### config.mk
export PLATFORM = ihp-sg13g2
export DESIGN_NAME = div_unit
export DESIGN_NICKNAME = d
export VERILOG_FILES = /design/src/rtl/div_unit_pkg.sv /design/src/rtl/div_unit.sv
export SDC_FILE = /design/constraint.sdc
export NUM_CORES = 1
export LEC_CHECK = 0
export BUFFER_PORTS_ARGS = -buffer_cell sg13g2_buf_4
export CAP_MARGIN = 20
export CORE_ASPECT_RATIO = 0.75
export CORE_MARGIN = 24
export CORE_UTILIZATION = 35
export CTS_BUF_LIST = sg13g2_buf_8
export DETAILED_ROUTE_END_ITERATION = 8
export HOLD_SLACK_MARGIN = 0.1
export SYNTH_ARGS = -nofsm -noshare
export SYNTH_HDL_FRONTEND = slang
export SYNTH_SLANG_ARGS = --single-unit
### constraint.sdc
create_clock -name ip_clk -period 3.4 [get_ports ip_clk]
set_clock_uncertainty 0.05 [all_clocks]
set_input_delay 0.85 -clock ip_clk [delete_from_list [all_inputs] [get_ports ip_clk]]
set_output_delay 0.85 -clock ip_clk [all_outputs]
set_load 0.05 [all_outputs]
### src/rtl/div_unit_pkg.sv
// Shared definitions for the RV32M iterative divider: funct3 codes,
// FSM state encoding and small two's-complement helpers.
package div_unit_pkg;

   localparam int XLEN = 32;

   // RV32M divide-class funct3 encodings
   localparam logic [2:0] FUNCT3_DIV  = 3'b100;
   localparam logic [2:0] FUNCT3_DIVU = 3'b101;
   localparam logic [2:0] FUNCT3_REM  = 3'b110;
   localparam logic [2:0] FUNCT3_REMU = 3'b111;

   // Last restoring step index (32 steps: 0..31)
   localparam logic [4:0] LAST_STEP = 5'd31;

   typedef enum logic [1:0] {
      ST_IDLE = 2'b00,
      ST_CALC = 2'b01,
      ST_DONE = 2'b10
   } div_state_e;

   // Two's-complement negation
   function automatic logic [31:0] twos_neg(input logic [31:0] value);
      return ~value + 32'd1;
   endfunction

   // Absolute value for signed operands, pass-through otherwise
   function automatic logic [31:0] magnitude(input logic [31:0] value, input logic is_signed);
      return (is_signed && value[31]) ? twos_neg(value) : value;
   endfunction

endpackage

### src/rtl/div_unit.sv
// RV32M divide unit: 32-step radix-2 restoring divider on operand
// magnitudes with sign fix-up, divide-by-zero and signed-overflow bypass,
// pipeline flush and a registered register-file write-back port.
module div_unit
   import div_unit_pkg::*;
(
   input  logic        ip_clk,
   input  logic        ip_rst,
   input  logic        ip_start,
   input  logic        ip_flush,
   input  logic [2:0]  ip_funct3,
   input  logic [31:0] ip_rs1,
   input  logic [31:0] ip_rs2,
   input  logic [4:0]  ip_rd_addr,
   output logic        op_busy,
   output logic        op_done,
   output logic        op_wr_en,
   output logic [4:0]  op_rd_addr,
   output logic [31:0] op_result
);

   div_state_e  state;
   div_state_e  next_state;

   // Captured operation context
   logic [31:0] quo;        // dividend magnitude shifting out, quotient shifting in
   logic [31:0] rem_acc;    // partial remainder
   logic [31:0] dsr;        // divisor magnitude
   logic [4:0]  count;
   logic        op_is_rem;
   logic        neg_q;
   logic        neg_r;
   logic [4:0]  rd_reg;

   // Request decode on the raw inputs
   logic        in_signed;
   logic        in_is_rem;
   logic        div_zero;
   logic        ovf;
   logic        start_ok;
   logic [31:0] bypass_result;

   // FSM controls
   logic        load_op;
   logic        bypass;
   logic        calc_step;
   logic [4:0]  done_rd;

   // Restoring step datapath
   logic [32:0] partial;
   logic        step_ok;
   logic [31:0] sub;
   logic [31:0] step_rem;
   logic [31:0] step_quo;
   logic [31:0] q_fin;
   logic [31:0] r_fin;
   logic [31:0] final_result;

   assign in_signed = (ip_funct3 == FUNCT3_DIV) || (ip_funct3 == FUNCT3_REM);
   assign in_is_rem = (ip_funct3 == FUNCT3_REM) || (ip_funct3 == FUNCT3_REMU);
   assign div_zero  = (ip_rs2 == 32'd0);
   assign ovf       = in_signed && (ip_rs1 == 32'h8000_0000) && (ip_rs2 == 32'hFFFF_FFFF);
   // A kill in the same cycle as a request wins: nothing is captured
   assign start_ok  = ip_start && ip_funct3[2] && !ip_flush;

   // Architectural results for the cases that skip the iteration
   always_comb begin
      bypass_result = 32'd0;
      if (div_zero) begin
         bypass_result = in_is_rem ? ip_rs1 : 32'hFFFF_FFFF;
      end else if (in_is_rem) begin
         bypass_result = 32'd0;
      end else begin
         bypass_result = 32'h8000_0000;
      end
   end

   // One restoring step: shift in next dividend bit, subtract if it fits
   always_comb begin
      partial  = {rem_acc, quo[31]};
      step_ok  = (partial >= {1'b0, dsr});
      // When the subtraction is taken the true difference fits in 32 bits
      sub      = partial[31:0] - dsr;
      step_rem = step_ok ? sub : partial[31:0];
      step_quo = {quo[30:0], step_ok};
      q_fin    = neg_q ? twos_neg(step_quo) : step_quo;
      r_fin    = neg_r ? twos_neg(step_rem) : step_rem;
      final_result = op_is_rem ? r_fin : q_fin;
   end

   // State register
   always_ff @(posedge ip_clk or posedge ip_rst) begin
      if (ip_rst) begin
         state <= ST_IDLE;
      end else begin
         state <= next_state;
      end
   end

   // Next-state logic and per-cycle datapath controls
   always_comb begin
      next_state = state;
      load_op    = 1'b0;
      bypass     = 1'b0;
      calc_step  = 1'b0;
      case (state)
         ST_IDLE: begin
            if (start_ok) begin
               load_op = 1'b1;
               if (div_zero || ovf) begin
                  bypass     = 1'b1;
                  next_state = ST_DONE;
               end else begin
                  next_state = ST_CALC;
               end
            end else begin
               next_state = ST_IDLE;
            end
         end
         ST_CALC: begin
            if (ip_flush) begin
               next_state = ST_IDLE;
            end else if (count == LAST_STEP) begin
               calc_step  = 1'b1;
               next_state = ST_DONE;
            end else begin
               calc_step  = 1'b1;
               next_state = ST_CALC;
            end
         end
         ST_DONE: begin
            next_state = ST_IDLE;
         end
         default: begin
            next_state = ST_IDLE;
         end
      endcase
   end

   assign done_rd = bypass ? ip_rd_addr : rd_reg;

   // Operand capture and iterative restoring division
   always_ff @(posedge ip_clk or posedge ip_rst) begin
      if (ip_rst) begin
         quo       <= 32'd0;
         rem_acc   <= 32'd0;
         dsr       <= 32'd0;
         count     <= 5'd0;
         op_is_rem <= 1'b0;
         neg_q     <= 1'b0;
         neg_r     <= 1'b0;
         rd_reg    <= 5'd0;
      end else if (load_op) begin
         quo       <= magnitude(ip_rs1, in_signed);
         rem_acc   <= 32'd0;
         dsr       <= magnitude(ip_rs2, in_signed);
         count     <= 5'd0;
         op_is_rem <= in_is_rem;
         neg_q     <= in_signed && (ip_rs1[31] ^ ip_rs2[31]);
         neg_r     <= in_signed && ip_rs1[31];
         rd_reg    <= ip_rd_addr;
      end else if (calc_step) begin
         quo       <= step_quo;
         rem_acc   <= step_rem;
         count     <= count + 5'd1;
      end
   end

   // Registered status and write-back outputs, result held between completions
   always_ff @(posedge ip_clk or posedge ip_rst) begin
      if (ip_rst) begin
         op_busy    <= 1'b0;
         op_done    <= 1'b0;
         op_wr_en   <= 1'b0;
         op_rd_addr <= 5'd0;
         op_result  <= 32'd0;
      end else begin
         op_busy <= (next_state != ST_IDLE);
         op_done <= (next_state == ST_DONE);
         if (next_state == ST_DONE) begin
            op_wr_en   <= (done_rd != 5'd0);
            op_rd_addr <= done_rd;
            op_result  <= bypass ? bypass_result : final_result;
         end else begin
            op_wr_en   <= 1'b0;
         end
      end
   end

endmodule

==> results of run 1 <==
kinds of logic after synthesis:
kind of cell	synth area share, %
AOI/OAI and AO/OA	19.9
xor gates and xnor gates	11.2
buffers and inverters	11.6
DFF	30.7
muxes	1.37
and+or+nand+nor	25.2
cells in the mapped netlist, drive strengths merged, types with 29 or more instances:
library cell and n:
nor2b 40, a22oi 73, a21oi 102, nand4 30
buf 259, xnor2 112, or2 36, and2 31
inv 88, nand3 35, nor2 134, o21ai 253
xor2 72, nor3 43, nor4 29, nand2 173
dfrbpq 150, nand2b 59
layer usage:
metal   vias to the layer above  GRT usage (%)  part of all wire (%)
Metal1                     6642              -                     -
Metal3                      493           13.5                    46
Metal4                       11          0.262                   4.9
Metal2                     6169           18.9                    49
Metal5                        -              0                 0.081
through the flow:
step	total power, mW	cell area (um2)	worst slack [ns]	utilization, %
floorplan	6.14	23900	0.0611	-
global placement	7.06	25100	-0.0176	37.3
detailed placement	7.15	25100	-0.154	37.3
CTS	8.82	26300	0.0621	39.1
global route	9.50	26500	-0.0153	39.4
finish	8.98	26500	0.155	39.4
report_power, final:
group          switching (mW)  internal, mW
Sequential              0.311          2.85
Clock                   0.606          1.06
Combinational            2.46          1.68
Total                    3.38          5.59
worst paths after layout:
kind	startpoint	endpoint	slack [ns]
min in group asynchronous	ip_rst	op_busy$_DFF_PP0_	0.76
worst max register to register	rem_acc[17]$_DFFE_PP0P_	op_result[22]$_DFFE_PP0P_	0.15
worst max-delay path	rem_acc[17]$_DFFE_PP0P_	op_result[22]$_DFFE_PP0P_	0.15
worst min-delay path	op_result[5]$_DFFE_PP0P_	op_result[5]$_DFFE_PP0P_	0.25
max in group asynchronous	ip_rst	rem_acc[20]$_DFFE_PP0P_	1.73
worst min register to register	op_result[5]$_DFFE_PP0P_	op_result[5]$_DFFE_PP0P_	0.25
critical path, stage by stage (launching register included):
cell      delay (ns)
dfrbpq_1        0.25
nand2b_2        0.15
a221oi_1        0.11
nor4_2          0.28
or4_1           0.16
a21o_1          0.13
nand4_1         0.40
nand2_1         0.14
buf_4           0.15
buf_8           0.09
buf_2           0.11
o21ai_1         0.06
a221oi_1        0.20
a21o_1          0.18
buf_1           0.12
or2_1           0.13
or3_1           0.12
nand2_1         0.07
xnor2_1         0.12
o21ai_1         0.09
cells in the final DEF, fill, tap and decap left out, drive strengths merged, types with 15 or more instances in the layout:
cell type and n:
nand4 30, xor2 72, a21oi 102, or2 36, a21o 25, dfrbpq 150
a221oi 28, nor2b 40, buf 415, o21ai 253, nand2 173, or4 15
and2 31, nand3 35, a22oi 73, nor4 29, nor2 134, inv 98
xnor2 112, and3 15, nand2b 59, nor3 43, mux2 18
timing repair:
action                     CTS  global route
setup buffers                0            21
setup endpoints to repair    0            14
gates resized for setup      0            14
final cells by class:
| class | instances | area (um2) | area share, % |
|---|---|---|---|
| clock inverter | 10 | 54.4 | 0.206 |
| clock buffer | 49 | 1160 | 4.36 |
| inverter | 88 | 483 | 1.82 |
| timing repair buffer | 366 | 3600 | 13.6 |
| multi-input combinational | 1355 | 13800 | 52.2 |
| sequential | 150 | 7360 | 27.8 |
==> flow_summary_export.csv, run 1 <==
group,metric,value,unit
detailed_routing,firstDrtPassIters,5,
floorplanning,coreArea,67200,um2
setup_path,end_kind,"flip-flop",
floorplanning,boundaryPins,116,
placed_design,dpl.cell_count,1939,
logic_synthesis,synthDominantCellAreaShare,30.7,%
clock_tree,number_of_clock_sinks,150,
timing,normalized_max_slew_margin,80.1,%
logic_synthesis,postSynthAreaPerCell,12.9,um2
setup_path,rr_worst_depth,19,
outcome,outcome,"finished, violations left",
clock_tree,clk_latency,0.31,ns
setup_path,worst_ep_arrival_time,3.37,ns
setup_path,worst-path-max-fanout,8,
clock_tree,clkTransAtPathRegs,0.03,ns
logic_synthesis,synthesis.instances,1852,
setup_path,crit_path_start_kind,"flip-flop",
detailed_routing,wl,60.3,mm
timing,fin_hold_ws,0.253,ns
floorplanning,rows,59,
timing,hold_violations,0,
setup_path,cp.required,3.52,ns
power_and_ir_drop,ir_drop,32.8,mV
clock_tree,tritoncts,"done",
min_path,timing.hold.worst_path_depth,2,
power_and_ir_drop,power.density_cell_area,339,nW/um2
global_route,globalRoute.totalOverflow,0,
cells_and_area,fill_cells,4346,
detailed_routing,metal2_length,29.5,mm
logic_synthesis,synth_warnings,1,
detailed_routing,wl_metal3,27.9,mm
cells_and_area,finish.cell_count_without_fillers,2018,
timing,timing.setup.tns,0,ns
global_route,grt_pass1_vias,13270,
timing,slew_violations,0,
global_route,grtUsageTotal,8.06,%
clock_tree,cts_buffer_depth,3,
global_route,grt_antenna_before_repair,0,
detailed_routing,routed_wire_length_per_instance,29.9,um
logic_synthesis,main_flop_type_after_synthesis,"dfrbpq_1",
timing,worst-slew-pin-transition,0.499,ns
power_and_ir_drop,static-leakage-power,2670,nW
logic_synthesis,mappedNetlistArea,23900,um2
floorplanning,initial_utilization,35.6,%
clock_tree,hold_buf_count_cts,0,
cells_and_area,design.final.nets,2086,
setup_path,worst-setup-path-type,"flip-flop to flip-flop",
job,timing.max_cap.violations,0,
placed_design,gpl.final_weighted_congestion,0.540,
timing,max_freq,308,MHz
detailed_routing,detail_route.iter0.violations,976,
placed_design,place.detailed.hpwl,49.6,mm
logic_synthesis,synth_area_leaders,"dfrbpq_1 31%, o21ai_1 9.6%, xnor2_1 6.8%",
clock_tree,h_tree_levels,5,
timing,post-route-min-period,3.25,ns
floorplanning,dieWidth,350,um
outcome,violations,"max-fanout violations",
clock_tree,tritoncts.num_buffers,49,
logic_synthesis,synth_top_area_cell,"dfrbpq_1",
logic_synthesis,postSynthNetCount,1928,
floorplanning,fp.dieH,274,um
cells_and_area,drive_gt1_share,10.9,%
logic_synthesis,synth.distinct_cells,36,
detailed_routing,vias,13315,
timing,unrepaired_setup_endpoints_after_global_routing,"yes",
detailed_routing,drc_errors,0,
global_route,grt_max_degree,17,
clock_tree,clk_root_buffer_cell,"buf_8",
detailed_routing,viasPerCell,6.60,
floorplanning,die_outline_area,95900,um2
timing,final_min_period_over_clock_period,95.4,%
timing,fanout_violations,1,
placed_design,numPortBuffers,115,
logic_synthesis,seq_area_frac_synth,30.7,%
timing,setup_viol_count_final,0,
min_path,holdCritPathClass,"flip-flop to flip-flop",
detailed_routing,metal4WireLength,2.96,mm
detailed_routing,route.antenna.remaining_nets,0,
cells_and_area,antenna_cells,0,
cells_and_area,layout-area-overhead-vs-synth,10.8,%
global_route,global_route_wire_length_before_repair,92.3,mm
floorplanning,tapcell.inserted,0,
logic_synthesis,register_bit_count_reported_by_yosys,150,
No activity file was read; power rests on OpenSTA's default activity.
==> inputs of run 2 (changes only) <==
==> constraint.sdc (replaced) <==
create_clock -name ip_clk -period 3.35 [get_ports ip_clk]
set_clock_uncertainty 0.05 [all_clocks]
set_input_delay 0.8375 -clock ip_clk [delete_from_list [all_inputs] [get_ports ip_clk]]
set_output_delay 0.8375 -clock ip_clk [all_outputs]
set_load 0.05 [all_outputs]
==> run 2 against run 1 <==
  * Clock power is 2% higher
  * Largest cell class unchanged
  * Non-clock buffer count is 3 higher
  * Setup slack got worse by 0.0075 ns
  * Die area unchanged
  * Critical path type unchanged
  * Global-route usage is essentially flat
  * Combinational power is 1% higher
  * Design area rose by 0.12%
  * First-iteration DRC count fell by 7.2%
  * The run still ends with max-fanout violations unresolved
  * Via count increased by 0.38%
  * Critical path depth decreased by 2
  * Sequential share of layout area decreased by 0.053 points
  * Fmax up 1.3%
==> flow_summary_export.csv, run 2 (synthesis gave the netlist of run 1 again) <==
group,metric,value,unit
power_and_ir_drop,seqPwrFrac,35.2,%
setup_path,regToRegStartpoint,"rem_acc[17]$_DFFE_PP0P_",
detailed_routing,vias,13365,
setup_path,cp_slowest_cell,"or4_1",
timing,slew_violations,0,
setup_path,cp.required,3.47,ns
setup_path,worst-path-max-fanout,5,
detailed_routing,route.antenna.remaining_nets,0,
clock_tree,tritoncts.num_buffers,49,
setup_path,worst-setup-path-type,"flip-flop to flip-flop",
placed_design,place.detailed.hpwl,49.5,mm
global_route,grt_antenna_before_repair,0,
setup_path,cp_top_family,"simple AND/OR/NAND/NOR gates",
clock_tree,tritoncts,"done",
floorplanning,initial_utilization,35.6,%
clock_tree,clk_root_buffer_cell,"buf_8",
min_path,holdCritStartpoint,"op_result[1]$_DFFE_PP0P_",
power_and_ir_drop,power_frac_clock,18.8,%
job,timing.max_cap.violations,0,
power_and_ir_drop,power_switching_share,37.7,%
timing,hold_violations,0,
setup_path,rr_worst_depth,17,
global_route,grtUsageTotal,8.10,%
power_and_ir_drop,total_power,9.09,mW
power_and_ir_drop,static-leakage-power,2680,nW
setup_path,worst_ep_arrival_time,3.32,ns
outcome,outcome,"finished, violations left",
setup_path,critical_path.n_buffers_inverters,2,
min_path,hold_path_end,"op_result[1]$_DFFE_PP0P_",
cells_and_area,drive_gt1_share,11.0,%
min_path,holdCritPathClass,"flip-flop to flip-flop",
power_and_ir_drop,comb_power_share,46.0,%
floorplanning,dieWidth,350,um
detailed_routing,top_layer_used,"Metal5",
timing,fanout_violations,1,
min_path,timing.hold.worst_path_depth,2,
cells_and_area,design.final.nets,2089,
clock_tree,number_of_clock_sinks,150,
detailed_routing,detail_route.iter0.violations,906,
detailed_routing,firstDrtPassIters,5,
setup_path,timing.critical_path.slowest_cell_delay,0.25,ns
power_and_ir_drop,power.density_cell_area,343,nW/um2
power_and_ir_drop,p_int,5.67,mW
setup_path,crit_path_frequent_cell,"or4_1",
cells_and_area,antenna_cells,0,
outcome,violations,"max-fanout violations",
cells_and_area,postLayoutCoreUtil,39.4,%
placed_design,gpl.final_weighted_congestion,0.551,
detailed_routing,wl_metal3,28.0,mm
floorplanning,boundaryPins,116,
timing,setup_viol_count_final,0,
detailed_routing,routed_wire_length_per_instance,29.9,um
timing,final_min_period_over_clock_period,95.6,%
timing,normalized_max_slew_margin,75.1,%
cells_and_area,layout-area-overhead-vs-synth,10.9,%
timing,max_freq,312,MHz
detailed_routing,viasPerCell,6.61,
detailed_routing,drc_errors,0,
power_and_ir_drop,switching_power,3.42,mW
setup_path,end_kind,"flip-flop",
setup_path,crit_path_start_kind,"flip-flop",
power_and_ir_drop,ir_drop,11.6,mV
floorplanning,coreArea,67200,um2
global_route,grt_max_degree,17,
cells_and_area,layout.cells.most_common,"o21ai_1",
global_route,grt_pass1_vias,13174,
clock_tree,clkTransAtPathRegs,0.03,ns
clock_tree,clk_latency,0.31,ns
clock_tree,h_tree_levels,5,
detailed_routing,metal4WireLength,2.62,mm
clock_tree,cts_buffer_depth,3,
floorplanning,die_outline_area,95900,um2
global_route,global_route_wire_length_before_repair,92.7,mm
floorplanning,tapcell.inserted,0,
global_route,globalRoute.totalOverflow,0,
setup_path,timing.rr.end,"op_result[31]$_DFFE_PP0P_",
floorplanning,fp.dieH,274,um
placed_design,numPortBuffers,115,
setup_path,crit_chain,"nand2b_2 > a221oi_1 > nor4_2 > buf_2 > or4_1 > or4_1 > buf_1 > and4_2 > or4_1 > nor4_2 > nand4_1 > or4_1 > or3_1 > o21ai_1 > xnor2_1 > a221oi_1 > nand4_1",
detailed_routing,metal2_length,29.6,mm
setup_path,ff2ff_setup_slack,0.15,ns
timing,post-route-min-period,3.20,ns
floorplanning,rows,59,
clock_tree,hold_buf_count_cts,0,
cells_and_area,layout.cells.most_common_list,"253 x o21ai_1, 225 x buf_1, 173 x nand2_1",
detailed_routing,wl,60.4,mm
timing,worst-slew-pin-transition,0.625,ns
## run 2: layout make-up
class	instances	area, um2
Sequential cell	150	7350
Multi-Input combinational cell	1355	13800
Fill cell	4309	40700
Inverter	88	483
Clock buffer	49	1160
Timing Repair Buffer	369	3650
Clock inverter	10	54.4
## run 2: what timing repair did
| item | in CTS | in global routing |
|---|---|---|
| setup endpoints to repair | 0 | 33 |
| setup buffers | 0 | 19 |
| resized for setup | 0 | 9 |
## run 2: worst max-delay path by stage
stage	start	to	slack [ns]	cells after the start
after global placement	ip_rs1[1]	op_result[21]$_DFFE_PP0P_	-0.02	17
after detailed placement	ip_rs1[1]	op_result[2]$_DFFE_PP0P_	-0.16	16
after global routing	rem_acc[25]$_DFFE_PP0P_	op_result[31]$_DFFE_PP0P_	-0.03	16
final	rem_acc[17]$_DFFE_PP0P_	op_result[31]$_DFFE_PP0P_	0.15	17
after floorplan	ip_rs1[1]	op_result[30]$_DFFE_PP0P_	0.02	21
after CTS	rem_acc[20]$_DFFE_PP0P_	op_result[28]$_DFFE_PP0P_	0.03	17
## run 2: metrics by stage
step	setup slack (ns)	std cells	TNS, ns	hold WS (ns)	instance area (um2)
after floorplan	0.0236	1852	0	0.253	23900
after global placement	-0.0226	1944	-0.0832	0.249	25100
after detailed placement	-0.161	1944	-4.40	0.251	25100
after CTS	0.0336	2003	0	0.253	26300
after global routing	-0.0313	2021	-0.0451	0.264	26500
final	0.147	2021	0	0.251	26500
## run 2: worst register-to-register path, delay by kind of cell (launching register included)
kind | cells | stage delay, ns
AO/OA/AOI/OAI | 3 | 0.50
XOR/XNOR | 1 | 0.10
buffers and inverters | 2 | 0.21
AND/OR/NAND/NOR | 11 | 2.03
flip-flops | 1 | 0.20
## run 2: metal layers
metal	vias to the layer above	track usage, %
Metal1	6666	-
Metal2	6258	19.0
Metal3	430	13.6
Metal4	11	0.171
Metal5	-	0.0711
## run 2: power by group through the flow
stage / registers, mW / logic, mW / clock network, mW
after global routing: 3.24 / 4.60 / 1.80
after floorplan: 2.97 / 3.27 / 0
final: 3.20 / 4.18 / 1.71
after detailed placement: 3.22 / 4.06 / 0
after CTS: 3.20 / 4.09 / 1.71
after global placement: 3.21 / 3.99 / 0
==> inputs of run 3 (changes only) <==
==> constraint.sdc (replaced) <==
create_clock -name ip_clk -period 4.06 [get_ports ip_clk]
set_clock_uncertainty 0.05 [all_clocks]
set_input_delay 1.015 -clock ip_clk [delete_from_list [all_inputs] [get_ports ip_clk]]
set_output_delay 1.015 -clock ip_clk [all_outputs]
set_load 0.05 [all_outputs]
==> run 3 against run 2 <==
  * The run still ends with max-fanout violations unresolved
  * Largest power group unchanged
  * Clock-buffer cell count is the same
  * Die area is the same
  * Highest routed layer unchanged
  * Total power shrank 20%
  * Critical path type is now primary input to flip-flop
  * Non-clock buffer count decreased by 99
  * Sequential share of layout area up 0.91 points
  * Flip-flop and latch count unchanged
  * Largest cell class unchanged
==> flow_summary_export.csv, run 3 (synthesis gave the netlist of run 1 again) <==
group,metric,value,unit
clock_tree,clk_latency,0.31,ns
timing,timing.setup.tns,0,ns
setup_path,end_kind,"flip-flop",
power_and_ir_drop,power_switching_share,37.7,%
job,timing.max_cap.violations,0,
setup_path,timing.rr.end,"op_result[30]$_DFFE_PP0P_",
timing,unrepaired_setup_endpoints_after_global_routing,"no",
power_and_ir_drop,total_power,7.25,mW
timing,hold_violations,0,
setup_path,ff2ff_setup_slack,0.34,ns
power_and_ir_drop,static-leakage-power,2730,nW
clock_tree,tritoncts.num_buffers,49,
placed_design,numPortBuffers,115,
timing,fanout_violations,1,
floorplanning,tapcell.inserted,0,
outcome,violations,"max-fanout violations",
detailed_routing,detail_route.iter0.violations,927,
clock_tree,tritoncts,"done",
detailed_routing,viasPerCell,6.78,
floorplanning,dieWidth,350,um
power_and_ir_drop,switching_power,2.74,mW
placed_design,gpl.final_weighted_congestion,0.545,
setup_path,startpoint_of_the_most_critical_setup_path,"ip_rs1[1]",
outcome,outcome,"finished, violations left",
cells_and_area,design.final.nets,1990,
cells_and_area,postLayoutCoreUtil,38.1,%
detailed_routing,firstDrtPassIters,7,
floorplanning,fp.dieH,274,um
timing,normalized_max_slew_margin,81.6,%
clock_tree,cts_buffer_depth,3,
setup_path,crit_path_start_kind,"primary input",
detailed_routing,metal2_length,29.1,mm
global_route,grtUsageTotal,7.84,%
floorplanning,initial_utilization,35.6,%
detailed_routing,route.antenna.remaining_nets,0,
detailed_routing,wl_metal3,27.6,mm
setup_path,worst-path-max-fanout,8,
setup_path,cp.required,4.18,ns
detailed_routing,metal4WireLength,2.48,mm
floorplanning,die_outline_area,95900,um2
global_route,globalRoute.totalOverflow,0,
detailed_routing,vias,13033,
timing,max_freq,266,MHz
setup_path,worst-setup-path-type,"primary input to flip-flop",
floorplanning,rows,59,
timing,fin_hold_ws,0.237,ns
timing,final_min_period_over_clock_period,92.5,%
clock_tree,hold_buf_count_cts,0,
cells_and_area,antenna_cells,0,
clock_tree,clkTransAtPathRegs,0.03,ns
detailed_routing,routed_wire_length_per_instance,30.8,um
cells_and_area,layout.cells.most_common_list,"253 x o21ai_1, 173 x nand2_1, 150 x dfrbpq_1, 150 x buf_1, 133 x nor2_1",
detailed_routing,drc_errors,0,
clock_tree,clk_root_buffer_cell,"buf_8",
cells_and_area,layout-area-overhead-vs-synth,7.30,%
setup_path,critPathCapture,"op_result[24]$_DFFE_PP0P_",
power_and_ir_drop,seqPwrFrac,36.8,%
timing,setup_viol_count_final,0,
global_route,grt_pass1_vias,12689,
clock_tree,number_of_clock_sinks,150,
cells_and_area,layout.cells.most_common,"o21ai_1",
global_route,global_route_wire_length_before_repair,89.6,mm
timing,slew_violations,0,
detailed_routing,wl,59.3,mm
setup_path,regToRegStartpoint,"quo[31]$_DFFE_PP0P_",
cells_and_area,drive_gt1_share,9.83,%
floorplanning,boundaryPins,116,
setup_path,rr_worst_depth,16,
power_and_ir_drop,comb_power_share,43.9,%
power_and_ir_drop,ir_drop,6.70,mV
global_route,grt_max_degree,17,
setup_path,worst_ep_arrival_time,3.88,ns
min_path,holdCritPathClass,"flip-flop to flip-flop",
timing,worst-slew-pin-transition,0.461,ns
power_and_ir_drop,power.density_cell_area,283,nW/um2
power_and_ir_drop,p_int,4.51,mW
clock_tree,h_tree_levels,5,
floorplanning,coreArea,67200,um2
placed_design,place.detailed.hpwl,48.7,mm
clock_tree,cts_resized,0,
timing,post-route-min-period,3.76,ns
global_route,grt_antenna_before_repair,0,
clock_tree,postCtsSetupBuffers,0,
power_and_ir_drop,power_frac_clock,19.3,%
==> run 3: changes by cell type in the layout (fill, tap and decap cells not counted), sizes merged <==
cell and delta:
buf -99
==> run 3: worst min-delay path by stage <==
stage | startpoint | endpoint | slack, ns | cells after the start
final | dsr[9]$_DFFE_PP0P_ | dsr[9]$_DFFE_PP0P_ | 0.24 | 2
after global routing | op_result[5]$_DFFE_PP0P_ | op_result[5]$_DFFE_PP0P_ | 0.26 | 2
after CTS | dsr[9]$_DFFE_PP0P_ | dsr[9]$_DFFE_PP0P_ | 0.24 | 2
after detailed placement | dsr[9]$_DFFE_PP0P_ | dsr[9]$_DFFE_PP0P_ | 0.23 | 2
after global placement | dsr[9]$_DFFE_PP0P_ | dsr[9]$_DFFE_PP0P_ | 0.23 | 2
after floorplan | rem_acc[31]$_DFFE_PP0P_ | rem_acc[31]$_DFFE_PP0P_ | 0.25 | 2
==> run 3: metal layers <==
layer   up-vias  share of wire, %  GRT usage [%]
Metal1     6445                 -              -
Metal4        8               4.2          0.101
Metal3      428                47           13.4
Metal5        -              0.14              0
Metal2     6152                49           18.4
==> run 3: power by group through the flow <==
stage                     logic [mW]  clock network [mW]  registers [mW]
after floorplan                 2.70                   0            2.46
after global placement          3.08                   0            2.67
after detailed placement        3.14                   0            2.68
after CTS                       3.15                1.39            2.67
after global routing            3.50                1.47            2.70
final                           3.19                1.40            2.67
==> run 3: cell type report <==
type                            instances  area [um2]
Clock inverter                         10        54.4
Timing Repair Buffer                  270        2820
Inverter                               88         481
Multi-Input combinational cell       1355       13800
Clock buffer                           49        1160
Sequential cell                       150        7350
Fill cell                            4271       41600
==> run 3: worst max-delay path, cell delays in order <==
cell	delay [ns]
buf_4	0.07
nor4_2	0.22
and4_1	0.24
nand4_1	0.19
or4_1	0.25
nand3b_1	0.12
nor4_1	0.19
nand3_1	0.26
nor4_2	0.21
a22oi_1	0.17
nor2_2	0.16
nor2_1	0.22
buf_1	0.19
buf_1	0.16
a21oi_1	0.13
o21ai_1	0.08
==> run 3: per-stage QoR <==
| step | instances | instance area (um2) | setup slack, ns |
|---|---|---|---|
| after floorplan | 1852 | 23900 | 0.231 |
| after global placement | 1863 | 24400 | 0.162 |
| after detailed placement | 1863 | 24400 | 0.0867 |
| after CTS | 1922 | 25600 | 0.395 |
| after global routing | 1922 | 25600 | 0.0878 |
| final | 1922 | 25600 | 0.303 |
